### config.mk
export PLATFORM = asap7
export DESIGN_NAME = pwm_fade_multi
export DESIGN_NICKNAME = d
export VERILOG_FILES = /design/src/rtl/pwm_fade_multi.sv
export SDC_FILE = /design/constraint.sdc
export NUM_CORES = 1
export LEC_CHECK = 0
export BUFFER_PORTS_ARGS = -buffer_cell BUFx2_ASAP7_75t_R
export CAP_MARGIN = 20
export CORE_AREA = 1.2 1.2 12.7 12.9
export CORNER = TC
export DETAILED_ROUTE_END_ITERATION = 10
export DIE_AREA = 0 0 13.9 14.1
export PLACE_DENSITY = 0.65
export SYNTH_ARGS = -nofsm -noshare
export SYNTH_HDL_FRONTEND = slang
export SYNTH_SLANG_ARGS = --single-unit
### constraint.sdc
# times in ps, capacitances in fF
create_clock -name CLK -period 348 [get_ports CLK]
set_input_delay 34.8 -clock CLK [delete_from_list [all_inputs] [get_ports CLK]]
set_output_delay 34.8 -clock CLK [all_outputs]
set_load 5 [all_outputs]
### src/rtl/pwm_fade_multi.sv
// pwm_fade_multi: N-channel PWM fade engine, one shared PWM counter and fade-phase accumulator, per-channel phase offsets.
// Latency: PWM_OUT/PWM_CLK_OUT/PERIOD_START registered one clock after the counter; no backpressure (free-running).
// Define PWM_FADE_GAMMA_EN for square-law level mapping (adds one register stage ahead of the period latch).
module pwm_fade_multi #(
   parameter int CHANNELS   = 2,
   parameter int PWM_WIDTH  = 16,
   parameter int FADE_WIDTH = 9,
   parameter int STEP_DIV   = 131072
) (
   input  logic                  CLK,
   input  logic                  RST,
   input  logic                  EN,
   input  logic [1:0]            MODE,
   input  logic [FADE_WIDTH-1:0] LEVEL,
   output logic [CHANNELS-1:0]   PWM_OUT,
   output logic                  PWM_CLK_OUT,
   output logic                  PERIOD_START
);
   localparam int PH_W  = FADE_WIDTH + 1;
   localparam int DIV_W = (STEP_DIV > 1) ? $clog2(STEP_DIV) : 1;

   generate
      if (FADE_WIDTH > PWM_WIDTH || FADE_WIDTH < 1) begin : g_bad_fade_width
         $error("pwm_fade_multi: FADE_WIDTH must be in 1..PWM_WIDTH");
      end
      if (CHANNELS < 1 || CHANNELS > 16) begin : g_bad_channels
         $error("pwm_fade_multi: CHANNELS must be in 1..16");
      end
      if (STEP_DIV < 2) begin : g_bad_step_div
         $error("pwm_fade_multi: STEP_DIV must be >= 2");
      end
`ifdef PWM_FADE_GAMMA_EN
      if (2 * FADE_WIDTH < PWM_WIDTH) begin : g_bad_gamma_width
         $error("pwm_fade_multi: gamma mapping needs 2*FADE_WIDTH >= PWM_WIDTH");
      end
`endif
   endgenerate

   logic [PWM_WIDTH-1:0] cnt_q, cnt_d;
   logic [DIV_W-1:0]     div_q, div_d;
   logic [PH_W-1:0]      phase_q, phase_d;
   logic [CHANNELS-1:0]  pwm_q, pwm_d;
   logic                 pwm_clk_q, pwm_clk_d;
   logic                 period_start_q, period_start_d;
   logic                 tick;
   logic                 period_end;
   logic [CHANNELS-1:0][PWM_WIDTH-1:0] cmp_act;

   assign tick       = (div_q == DIV_W'(STEP_DIV - 1));
   assign period_end = &cnt_q;

   always_comb begin
      cnt_d          = cnt_q + PWM_WIDTH'(1);
      div_d          = tick ? '0 : div_q + DIV_W'(1);
      phase_d        = (tick && EN) ? phase_q + PH_W'(1) : phase_q;
      pwm_clk_d      = cnt_q[PWM_WIDTH-1];
      period_start_d = (cnt_q == '0);
      pwm_d          = '0;
      for (int i = 0; i < CHANNELS; i++) begin
         pwm_d[i] = (cnt_q < cmp_act[i]);
      end
   end

   always_ff @(posedge CLK or posedge RST) begin
      if (RST) begin
         cnt_q          <= '0;
         div_q          <= '0;
         phase_q        <= '0;
         pwm_q          <= '0;
         pwm_clk_q      <= 1'b0;
         period_start_q <= 1'b0;
      end else begin
         cnt_q          <= cnt_d;
         div_q          <= div_d;
         phase_q        <= phase_d;
         pwm_q          <= pwm_d;
         pwm_clk_q      <= pwm_clk_d;
         period_start_q <= period_start_d;
      end
   end

   for (genvar i = 0; i < CHANNELS; i++) begin : g_ch
      // Offsets spread the channels evenly around one full fade cycle.
      localparam logic [PH_W-1:0] OFF = PH_W'((i * (2 ** PH_W)) / CHANNELS);

      logic [PH_W-1:0]       p;
      logic [FADE_WIDTH-1:0] lv;
      logic [PWM_WIDTH-1:0]  cmp_nxt;
      logic [PWM_WIDTH-1:0]  cmp_act_q, cmp_act_d;

      always_comb begin
         p  = phase_q + OFF;
         lv = '0;
         case (MODE)
            2'd0:    lv = p[FADE_WIDTH] ? ~p[FADE_WIDTH-1:0] : p[FADE_WIDTH-1:0];
            2'd1:    lv = p[FADE_WIDTH-1:0];
            2'd2:    lv = LEVEL;
            default: lv = '0;
         endcase
      end

`ifdef PWM_FADE_GAMMA_EN
      logic [PWM_WIDTH-1:0] sq_q, sq_d;

      // Keep only the top PWM_WIDTH bits of the square; the period latch reads the registered copy.
      always_comb begin
         sq_d = PWM_WIDTH'(({{FADE_WIDTH{1'b0}}, lv} * {{FADE_WIDTH{1'b0}}, lv})
                           >> (2 * FADE_WIDTH - PWM_WIDTH));
      end

      always_ff @(posedge CLK or posedge RST) begin
         if (RST) begin
            sq_q <= '0;
         end else begin
            sq_q <= sq_d;
         end
      end

      assign cmp_nxt = sq_q;
`else
      assign cmp_nxt = PWM_WIDTH'(lv) << (PWM_WIDTH - FADE_WIDTH);
`endif

      always_comb begin
         cmp_act_d = period_end ? cmp_nxt : cmp_act_q;
      end

      always_ff @(posedge CLK or posedge RST) begin
         if (RST) begin
            cmp_act_q <= '0;
         end else begin
            cmp_act_q <= cmp_act_d;
         end
      end

      assign cmp_act[i] = cmp_act_q;
   end

   assign PWM_OUT      = pwm_q;
   assign PWM_CLK_OUT  = pwm_clk_q;
   assign PERIOD_START = period_start_q;

endmodule

==> results.txt <==
Outcome = finished clean
Hold WS = 22.29 ps
Fmax achieved = 3190 MHz
Total track usage = 5.070%
DR iter-0 viols = 51
Placed cell area = 57.28 sq um
Height of the die = 14.10 um
R2R Path End = phase_q[5]$_DFFE_PP0P_
Slew @ Worst Pin = 190.3 ps
Worst hold path type = in -> async
Cts hold-fix bufs = 0
Htree depth = 3
Grt total ovfl = 0
Core area = 129.8 sq um
Worst VDD drop = 0.001986 V
Die area = 196.0 sq um
Detailed Route WL = 741 um
Final period utilization = 90.08%
Mapped Area = 51.15 sq um
Vias in the first global route = 2814
Setup TNS = 0 ps
Drt wl/cell = 1.525 um
Syn_area_per_cell = 0.1655 sq um
Seq/Total Area, Yosys = 48.18%
# rows = 42
Post-synthesis cell type count = 34
PostCTS Resize Cnt = 0
Register-to-Register Path Depth = 6
Total chip power = 0.3555 mW
Max-slew headroom at the worst pin = 40.54%
Final setup fails = 0
Gp weighted congestion = 0.5158
Wire length of the first global-routing pass = 1.277 mm
Crit. End Element = flop
Critical Path RT = 393 ps
Critical path peak fanout = 9
Clock buffer depth = 2
DR vias/cell = 6.160
Largest net degree at the start of global routing = 66
Via count = 2994
Worst setup SP type = flop
Worst R2R Setup Slack = 35 ps
Pwr/cell area = 6019 nW/um^2
Highest-delay cell along the critical path = DFFASRHQNx1
Die W = 13.90 um
Clock Sinks = 65
Post-route DRC = 0
Final Slew Violations = 0
Syn. warnings = 1
Final hold violations = 0
Cell Chain, Critical Path = OR4x1 -> OR3x2 -> OR3x1 -> BUFx3 -> OAI21x1 -> OA21x2
CTS buffer count = 9
# IOs = 18
CP arrival = 359 ps
RR Startpoint = div_q[0]$_DFF_PP0_
Syn-to-layout area delta = 15.48%
Cell area after layout = 59.06 sq um
Tmin final = 313.5 ps
Non-filler instance count after layout = 486
RSZ-0062 raised after global routing = false
Clock transition at path regs = 20 ps
Leak pwr = 44.48 nW
Clock Skew = 3.974 ps
Worst skew pair latency = 62 ps
Worst Setup Path Type = reg -> reg
Inst Count DP = 470
Starting density of the core = 39.40%
IO Port Bufs = 17
Final Core Density = 45.50%
Post-DRT Antenna Nets = 0
Nets = 411
Pre-CTS setup slack = 35.68 ps
Post-CTS setup buffers = 0
CTS tree = built
Inserted Diodes = 0
Slack of the critical path = 34.53 ps
Yosys reg bits = 65
Drt first pass iters = 3
Root buffer cell = BUFx4
CP peak stage delay = 78 ps
Max Cap Viol = 0
Syn Inst Count = 309
Ratio of cells with drive above 1 in the final layout = 37.81%
DP HPWL = 564.5 um
## layout by cell type, fill, tap and decap left out, drive strengths merged
master     instances
AO222              1
OR4                9
AND4               3
OR5                2
DFFASRHQN         65
XNOR2             20
OA22               1
INV               31
OAI21             12
OA21              16
OR3               24
NAND3              1
AO221              1
OR2               12
XOR2              27
AO22               4
AND2              10
AO21               2
MAJ                2
AND5               1
BUF               38
OA211             20
AND3               1
AOI22              1
NAND2              1
NOR2               7
OA221              2
OA222              1
TIEHI             65
AOI21             22
## final cells by class
cell class | count | area (sq um)
fill | 628 | 70.76
sequential | 65 | 24.64
multi-input combinational | 203 | 24.26
tie | 65 | 2.843
tap | 84 | 2.449
timing repair buffer | 23 | 1.764
clock buffer | 15 | 1.691
inverter | 30 | 1.327
clock inverter | 1 | 0.08748
## cell families (layout without fill, tap and decap cells)
| group | count (synthesis) | count (layout) | synth area share [%] |
|---|---|---|---|
| flops | 65 | 65 | 48.18 |
| other cells | 1 | 65 | 0.08552 |
| simple gates | 71 | 71 | 12.83 |
| fa+ha+maj | 2 | 2 | 0.5131 |
| compound gates | 83 | 83 | 19.33 |
| xor+xnor | 47 | 47 | 14.77 |
| buf+inv | 40 | 69 | 4.304 |
## critical path: cells and delay by family (launching register included)
family | cells | cell delay (ps)
and+or+nand+nor | 3 | 146
AOI/OAI and AO/OA | 2 | 40
DFF | 1 | 78
buffers and inverters | 1 | 30
## how the worst max path moves through the flow
stage / slack, ps / cells past startpoint / from / to
final: 35 / 6 / div_q[0]$_DFF_PP0_ / phase_q[5]$_DFFE_PP0P_
after global routing: 26 / 6 / div_q[0]$_DFF_PP0_ / phase_q[5]$_DFFE_PP0P_
after detailed placement: 36 / 5 / cnt_q[2]$_DFF_PP0_ / cnt_q[15]$_DFF_PP0_
after CTS: 35 / 6 / div_q[0]$_DFF_PP0_ / phase_q[5]$_DFFE_PP0P_
after floorplan: 31 / 6 / div_q[0]$_DFF_PP0_ / phase_q[9]$_DFFE_PP0P_
after global placement: 39 / 5 / cnt_q[2]$_DFF_PP0_ / cnt_q[15]$_DFF_PP0_
## synthesized netlist by cell type
cell / number / area share, %
OA21x2: 16 / 3.2
AO21x1: 2 / 0.34
XNOR2x2: 19 / 6.0
BUFx3: 1 / 0.17
OA211x2: 20 / 4.6
NAND3x1: 1 / 0.31
NAND2x1: 1 / 0.17
OA222x2: 1 / 0.34
INVx1: 30 / 2.6
AO221x1: 1 / 0.29
OR3x1: 23 / 3.9
BUFx6f: 2 / 0.57
AND2x2: 10 / 1.7
AOI21x1: 22 / 5.0
AO22x1: 4 / 1.0
OR5x1: 2 / 0.46
XOR2x2: 27 / 8.5
AND3x1: 1 / 0.17
BUFx2: 7 / 1.0
OR2x2: 12 / 2.1
AND4x1: 3 / 0.60
AND5x1: 1 / 0.23
OA22x2: 1 / 0.29
NOR2x1: 7 / 1.2
XNOR2x1: 1 / 0.34
TIEHIx1: 1 / 0.086
DFFASRHQNx1: 65 / 48
AO222x2: 1 / 0.34
MAJx2: 2 / 0.51
OAI21x1: 12 / 2.7
OR3x2: 1 / 0.20
OR4x1: 9 / 1.8
AOI22x1: 1 / 0.29
OA221x2: 2 / 0.91
## per-layer routing
metal	wire length (um)	share of wire, %	track usage (%)
M4	37	5.0	1.894
M6	0	0	0
M5	18	2.4	2.286
M3	353	48	9.566
M7	0	0	0
M2	331	45	11.26
## registers in the layout, indices dropped and copies added, names as in the netlist
name	cells
phase_q	10
PERIOD_START	1
div_q	17
cnt_q	16
PWM_OUT	2
PWM_CLK_OUT	1
g_ch.cmp_act_q	18
## report_power, final
group,switching [mW],internal [mW]
Sequential,0.00302,0.157
Combinational,0.0181,0.0156
Clock,0.0748,0.0870
Total,0.0960,0.259
No activity file was read; power rests on OpenSTA's default activity.
